### config.mk
export PLATFORM = ihp-sg13g2
export DESIGN_NAME = exception_controller
export DESIGN_NICKNAME = d
export VERILOG_FILES = /design/src/rtl/exc_pkg.sv /design/src/rtl/exc_priority_select.sv /design/src/rtl/exception_controller.sv
export SDC_FILE = /design/constraint.sdc
export NUM_CORES = 1
export LEC_CHECK = 0
export ABC_AREA = 1
export BUFFER_PORTS_ARGS = -buffer_cell sg13g2_buf_2
export CAP_MARGIN = 20
export CORE_MARGIN = 20
export CORE_UTILIZATION = 40
export CTS_CLUSTER_DIAMETER = 60
export DETAILED_ROUTE_END_ITERATION = 10
export PLACE_DENSITY = 0.68
export SLEW_MARGIN = 20
export SYNTH_ARGS = -nofsm -noshare
export SYNTH_HDL_FRONTEND = slang
export SYNTH_SLANG_ARGS = --single-unit
### constraint.sdc
create_clock -name clk -period 1.3 [get_ports clk]
set_input_delay 0.065 -clock clk [delete_from_list [all_inputs] [get_ports clk]]
set_output_delay 0.065 -clock clk [all_outputs]
set_load 0.1 [all_outputs]
### src/rtl/exc_pkg.sv
// Shared cause codes and sequencer state encoding for the exception controller.
package exc_pkg;

    localparam int CAUSE_ILLEGAL   = 1;
    localparam int CAUSE_ITLB_MISS = 2;
    localparam int CAUSE_DTLB_MISS = 3;
    localparam int CAUSE_PRIV      = 4;

    typedef enum logic [2:0] {
        ST_IDLE       = 3'd0,
        ST_DRAIN_TRAP = 3'd1,
        ST_TRAP       = 3'd2,
        ST_DRAIN_RET  = 3'd3,
        ST_RETURN     = 3'd4,
        ST_HALT       = 3'd5
    } exc_state_e;

endpackage

### src/rtl/exc_priority_select.sv
// Combinational event arbiter: picks the single trap/return event
// presented to the sequencer while it sits in IDLE.
module exc_priority_select #(
    parameter int XLEN    = 32,
    parameter int CAUSE_W = 4
) (
    input  logic               exc_valid,
    input  logic [CAUSE_W-1:0] exc_cause,
    input  logic [XLEN-1:0]    exc_pc,
    input  logic [XLEN-1:0]    exc_addr,
    input  logic               id_valid,
    input  logic [XLEN-1:0]    id_pc,
    input  logic               id_panic,
    input  logic               id_iret,
    input  logic               id_tlbwrite,
    input  logic               id_mov_rm,
    input  logic               priv_mode,
    output logic               take,
    output logic [CAUSE_W-1:0] cause,
    output logic [XLEN-1:0]    pc,
    output logic [XLEN-1:0]    addr,
    output logic               is_ret
);
    import exc_pkg::*;

    logic priv_op;
    assign priv_op = id_iret | id_tlbwrite | id_mov_rm;

    always_comb begin
        take   = 1'b0;
        is_ret = 1'b0;
        cause  = '0;
        pc     = '0;
        addr   = '0;
        // The late-stage instruction is older, so it wins over decode.
        if (exc_valid) begin
            take  = 1'b1;
            cause = exc_cause;
            pc    = exc_pc;
            addr  = exc_addr;
        end else if (id_valid && id_panic) begin
            take  = 1'b1;
            cause = CAUSE_W'(CAUSE_ILLEGAL);
            pc    = id_pc;
        end else if (id_valid && priv_op && !priv_mode) begin
            take  = 1'b1;
            cause = CAUSE_W'(CAUSE_PRIV);
            pc    = id_pc;
        end else if (id_valid && id_iret) begin
            is_ret = 1'b1;
        end
    end

endmodule

### src/rtl/exception_controller.sv
// Trap/return sequencer: drains stores, flushes, saves rm0-rm2, redirects fetch.
// Optional trap counter enabled by defining EXC_TRAP_COUNT_EN.
module exception_controller #(
    parameter int              XLEN       = 32,
    parameter logic [XLEN-1:0] EXC_VECTOR = 32'h0000_2000,
    parameter int              CAUSE_W    = 4
) (
    input  logic               clk,
    input  logic               reset,
    input  logic               id_valid,
    input  logic [XLEN-1:0]    id_pc,
    input  logic               id_panic,
    input  logic               id_iret,
    input  logic               id_tlbwrite,
    input  logic               id_mov_rm,
    input  logic               exc_valid,
    input  logic [CAUSE_W-1:0] exc_cause,
    input  logic [XLEN-1:0]    exc_pc,
    input  logic [XLEN-1:0]    exc_addr,
    input  logic               sb_empty,
    output logic               stall_id,
    output logic               flush_all,
    output logic               redirect_valid,
    output logic [XLEN-1:0]    redirect_pc,
    output logic [XLEN-1:0]    rm0,
    output logic [XLEN-1:0]    rm1,
    output logic [XLEN-1:0]    rm2,
    output logic               priv_mode,
    output logic               halted,
    output logic [31:0]        trap_count
);
    import exc_pkg::*;

    exc_state_e state, next;

    logic               take;
    logic               is_ret;
    logic [CAUSE_W-1:0] sel_cause;
    logic [XLEN-1:0]    sel_pc;
    logic [XLEN-1:0]    sel_addr;

    logic [CAUSE_W-1:0] pend_cause;
    logic [XLEN-1:0]    pend_pc;
    logic [XLEN-1:0]    pend_addr;

    exc_priority_select #(
        .XLEN    (XLEN),
        .CAUSE_W (CAUSE_W)
    ) u_sel (
        .exc_valid   (exc_valid),
        .exc_cause   (exc_cause),
        .exc_pc      (exc_pc),
        .exc_addr    (exc_addr),
        .id_valid    (id_valid),
        .id_pc       (id_pc),
        .id_panic    (id_panic),
        .id_iret     (id_iret),
        .id_tlbwrite (id_tlbwrite),
        .id_mov_rm   (id_mov_rm),
        .priv_mode   (priv_mode),
        .take        (take),
        .cause       (sel_cause),
        .pc          (sel_pc),
        .addr        (sel_addr),
        .is_ret      (is_ret)
    );

    always_ff @(posedge clk or negedge reset) begin
        if (!reset) begin
            state      <= ST_IDLE;
            pend_cause <= '0;
            pend_pc    <= '0;
            pend_addr  <= '0;
            rm0        <= '0;
            rm1        <= '0;
            rm2        <= '0;
            priv_mode  <= 1'b1;
        end else begin
            state <= next;
            if (state == ST_IDLE && take && !priv_mode) begin
                pend_cause <= sel_cause;
                pend_pc    <= sel_pc;
                pend_addr  <= sel_addr;
            end
            // rm regs change only here, so an aborted drain leaves them intact.
            if (state == ST_TRAP) begin
                rm0       <= pend_pc;
                rm1       <= pend_addr;
                rm2       <= {{(XLEN-CAUSE_W){1'b0}}, pend_cause};
                priv_mode <= 1'b1;
            end
            if (state == ST_RETURN) begin
                priv_mode <= 1'b0;
            end
        end
    end

    always_comb begin
        next           = state;
        stall_id       = 1'b0;
        flush_all      = 1'b0;
        redirect_valid = 1'b0;
        redirect_pc    = '0;
        halted         = 1'b0;
        case (state)
            ST_IDLE: begin
                if (take) begin
                    next = priv_mode ? ST_HALT : ST_DRAIN_TRAP;
                end else if (is_ret) begin
                    next = ST_DRAIN_RET;
                end
            end
            ST_DRAIN_TRAP: begin
                stall_id  = 1'b1;
                flush_all = 1'b1;
                if (sb_empty) begin
                    next = ST_TRAP;
                end
            end
            ST_TRAP: begin
                redirect_valid = 1'b1;
                redirect_pc    = EXC_VECTOR;
                next           = ST_IDLE;
            end
            ST_DRAIN_RET: begin
                stall_id = 1'b1;
                if (sb_empty) begin
                    next = ST_RETURN;
                end
            end
            ST_RETURN: begin
                redirect_valid = 1'b1;
                redirect_pc    = rm0;
                flush_all      = 1'b1;
                next           = ST_IDLE;
            end
            ST_HALT: begin
                stall_id = 1'b1;
                halted   = 1'b1;
            end
            default: begin
                next = ST_IDLE;
            end
        endcase
    end

`ifdef EXC_TRAP_COUNT_EN
    logic [31:0] count;

    always_ff @(posedge clk or negedge reset) begin
        if (!reset) begin
            count <= '0;
        end else if (state == ST_TRAP) begin
            count <= count + 32'd1;
        end
    end

    assign trap_count = count;
`else
    assign trap_count = '0;
`endif

endmodule

# Word-level counts from Yosys, hierarchy flattened

Cells that the tools add are included.

Eq/ne operators: 8
Multiplexer cells: 27
Bitwise operators: 3
Reduce and logical (&&, ||, !) cells: 13

Operator list:

| kind                 | number |
|---|---|
| $mux W32             | 4 |
| $pmux W32 S2         | 1 |
| $mux W3              | 6 |
| $mux W1              | 13 |
| $pmux W3 S4          | 1 |
| $mux W4              | 2 |
| $eq A3 B2 Y1 const B | 2 |
| $eq A3 B3 Y1 const B | 2 |
| $logic_and A1 B1 Y1  | 6 |
| $ne A2 B2 Y1 const B | 2 |
| $reduce_and A4 Y1    | 1 |
| $reduce_or A2 Y1     | 2 |
| $eq A3 B1 Y1 const B | 1 |
| $logic_not A3 Y1     | 1 |
| $ne A3 B3 Y1 const B | 1 |
| $reduce_or A3 Y1     | 1 |
| $or A1 B1 Y1         | 2 |
| $reduce_bool A2 Y1   | 1 |
| $logic_not A1 Y1     | 1 |
| $not A1 Y1           | 1 |

Flip-flop bits (word level): 140
Input bits: 109

# Longest topological paths before layout

Depth after elaboration: 10
Gate-level depth with buffers: 9

# Modules after synthesis

Synthesis repeated with hierarchy kept, for this count alone.

Cells, all modules: 796
Area, all modules: 12780.6 um2

By module, submodules not included:

| module               | instances | cells an instance | area each (um2) | seq. area each (um2) |
|---|---|---|---|---|
| exception_controller | 1         | 601               | 10949.9         | 6858.4 |
| exc_priority_select  | 1         | 195               | 1830.7          | 0.0 |

# Least setup slack after synthesis

OpenSTA, ideal clock, no wires.

Kind: reg2out
Start: register state[1]
End: output port redirect_pc[13]
Data arrival time: 1693 ps
Required time: 1235 ps
Setup slack: -458 ps
Cell stages (with the launch flop): 8
Cell sequence: dfrbpq_1 inv_1 nor2_1 nand2_1 buf_2 buf_2 nand2_1 nor2b_1

Word-level cells in the longest chain between the ends: 2
Elaborated cells between the ends (all ways): 3
Classes of those cells: 2 x eq/ne; 1 x mux

RTL lines:

| what                                         | RTL line                    | RTL |
|---|---|---|
| from (decl)                                  | exception_controller.sv:34  | `exc_state_e state, next;` |
| from (signal assigned)                       | exception_controller.sv:79  | `state <= next;` |
| $eq A3 B3 Y1 or $eq A3 B2 Y1 (tied branches) | exception_controller.sv:105 | `case (state)` |
| $pmux W32 S2 *                               | exception_controller.sv:105 |  |
| to (decl)                                    | exception_controller.sv:24  | `output logic [XLEN-1:0] redirect_pc,` |

Mark *: on every way between the ends. The rest lies on a longest branch, timed or not.

# Worst setup path after layout

Start: register state[0]
End: output port redirect_pc[13]

The elaborated chain is that of the path after synthesis.

==> impl_metrics.yaml <==
finish:
  diodes: 0
  final_cells: 1085
  area_growth_pct: 55.3
  utilization: 0.639
  fin_nets: 1184
  final_layout_size_suffix_gt1_frac: 0.309
place:
  port_buffers: 213
  place_inst: 912
  place_congestion: 0.619
  dpl.hpwl_um: 21300
synth:
  ys_ff_latch: 140
  ys.warnings.count: 1
  seq_area_frac_synth: 0.590
  synth_compound_area_frac: 0.0932
  syn_area_per_cell_sq_um: 17.9
  synth_cells: 649
  synth-xor-area-share: 0
  muxShareOfSynthArea: 0.0859
  synth_comb_area_leader: "simple AND/OR/NAND/NOR gates"
  synth_area_sq_mm: 0.0116
  yosysUniqueCellTypes: 21
  synth-simple-area-share: 0.145
sta:
  hold_viol_final: 1
  layout_min_cycle_time_ns: 1.27
  whs_ns: -0.0175
  skew_ns: 0.00905
  grt_setup_unrepaired: "true"
  drv_fanout: 1
  worst_pin_slew_ns: 0.247
  setup_viol: 0
  min_period_over_period: 0.980
  slew_headroom: 0.902
  slew_violations: 0
  max_freq_mhz: 785
floorplan:
  coreArea_sq_mm: 0.0283
  die_area_sq_mm: 0.0443
  taps: 0
  pin_count: 274
  start_util: 0.411
  die_x_um: 210
  placementRows: 44
  die_y_um: 210
route:
  wl_per_cell_um: 27.9
  ant_nets: 0
  drt_iter0_drc: 271
  totalWireLength_um: 30300
  drt-pass1-iter-count: 4
  vias_per_cell: 5.12
  drc_errors: 0
  wl_metal4_um: 663
  wl_metal2_um: 16200
  routed-wl-metal3_um: 13400
  vias: 5560
power_and_ir_drop:
  clock_power_share: 0.226
  power_density_mw_per_mm2: 1280
  leakagePower_nw: 832
  seqPwrFrac: 0.400
  intPower_mw: 14.9
  p_comb_frac: 0.373
  peakVddDrop_v: 0.0247
  p_total_mw: 23.1
  p_sw_frac: 0.354
  power.switching_mw: 8.16
status:
  violations: "negative hold slack, max-fanout violations"
  run_status: "complete, but fails checks"
global_route:
  track_usage: 0.0896
  antenna_found_initial: 0
  grt_pass1_wl_um: 44500
  grt_max_degree: 17
  first_global_vias: 5943
  gr-total-overflow: 0
setup_path:
  required_ns: 1.24
  r2r-start: "priv_mode"
  endpoint_kind: "output port"
  cp-start-kind: "flip-flop"
  worst-endpoint-arrival_ns: 1.21
  critPathMaxFanout: 7
  crit_family: "simple AND/OR/NAND/NOR gates"
  slowest_delay_ns: 0.20
  worstPathCellList: "inv_4 -> nand3_1 -> buf_8 -> nand2_2 -> nor2b_2 -> buf_16"
  critPathBufInv: 3
  criticalPathCategory: "reg2out"
  crit_start: "state[0]"
  crit_slowest_cell: "dfrbpq_2"
clock_tree:
  cts_buffers: 49
  clock_sinks: 140
  cts_tree: "built"
  cts_max_level: 5
  clk_pin_slew_ns: 0.03
  cts-root-buf: "buf_8"
  clockBufferDepth: 3
  clkLatencyLatePin_ns: 0.37
worst_hold_path:
  hp-start: "id_pc[13]"
  min_path_type: "in2reg"
run:
  cap_violations: 0
[final timing paths]
kind,endpoint,slack [ns],depth (start not counted)
hold / removal,pend_pc[13],-0.02,3
hold reg to reg,pend_pc[16],0.29,2
setup / recovery,redirect_pc[13],0.03,6
setup reg to reg,pend_pc[31],0.11,10
max in group asynchronous,pend_pc[8],0.43,5
min in group asynchronous,rm1[18],0.33,2
[through the flow]
step	instance area [sq um]	hold WS, ns	setup TNS (ns)	setup slack [ns]
2_1_floorplan	12100	0.162	0	0.00727
3_3_place_gp	14200	0.242	0	0.119
3_5_place_dp	14200	0.244	0	0.0778
4_1_cts	17900	0.00536	0	0.00236
5_1_grt	18000	0.0142	-0.542	-0.0470
6_report	18000	-0.0175	0	0.0255
[cells in the mapped netlist, drive strengths merged]
cell | number | area (sq um)
a21o | 1 | 12.7
a21oi | 5 | 45.4
and2 | 1 | 9.07
buf | 100 | 871
dfrbpq | 140 | 6860
inv | 22 | 122
mux2 | 55 | 998
nand2 | 128 | 929
nand2b | 32 | 290
nand3 | 5 | 45.4
nand4 | 1 | 10.9
nor2 | 9 | 65.3
nor2b | 34 | 308
nor3 | 2 | 25.4
o21ai | 113 | 1030
tielo | 1 | 7.26
[cells in the final DEF (no fill, tap or decap), drive strengths merged]
master,synthesis,layout
and2,1,1
a21o,1,1
mux2,55,55
a21oi,5,5
buf,100,362
inv,22,34
dfrbpq,140,140
nor2,9,9
nand3,5,5
nor3,2,2
nand2,128,128
dlygate4sd3,0,103
tielo,1,60
nor2b,34,34
nand2b,32,32
nand4,1,1
o21ai,113,113
[final cells by class]
class,instances,area [sq um]
clock buffer,49,1500
sequential,140,6860
inverter,22,132
fill,1305,10200
clock inverter,12,65.3
tie,60,435
multi-input combinational,386,3880
timing repair buffer,416,5160
[worst min-delay path: cells and delay by family]
| family | cells | cell delay (ns) |
|---|---|---|
| AOI/OAI and AO/OA | 2 | 0.17 |
| buffers and inverters | 1 | 0.05 |
[power groups by stage]
stage               sequential (mW)  combinational (mW)  clock (mW)
finish                         9.24                8.62        5.23
CTS                            9.24                8.46        5.26
detailed placement             9.25                7.93           0
floorplan                      12.1                3.28           0
global placement               9.23                7.85           0
global route                   9.41                9.03        5.48
[repair_timing]
| item | CTS | global route |
|---|---|---|
| setup buffers | 2 | 7 |
| hold buffers | 103 | 0 |
| hold endpoints to repair | 71 | 0 |
| pin swaps | 1 | 2 |
| setup endpoints to repair | 31 | 64 |
| gates resized for setup | 84 | 15 |
[per-layer routing]
layer   vias up  part of all wire  GRT usage
Metal5        -           0.00056          0
Metal4        3             0.022    0.00298
Metal3       76              0.44      0.146
Metal2     2505              0.53      0.218
Metal1     2976                 -          -
[sequential cells by signal (all words and copies together), names as in the netlist]
register / flops
pend_addr: 32
pend_pc: 32
rm0: 32
rm1: 32
pend_cause: 4
rm2: 4
state: 3
priv_mode: 1
[kinds of logic after synthesis]
| family | after synthesis |
|---|---|
| compound gates | 119 |
| buf+inv | 122 |
| flops | 140 |
| mux | 55 |
| other cells | 1 |
| simple gates | 212 |
No activity file was read; power rests on OpenSTA's default activity.
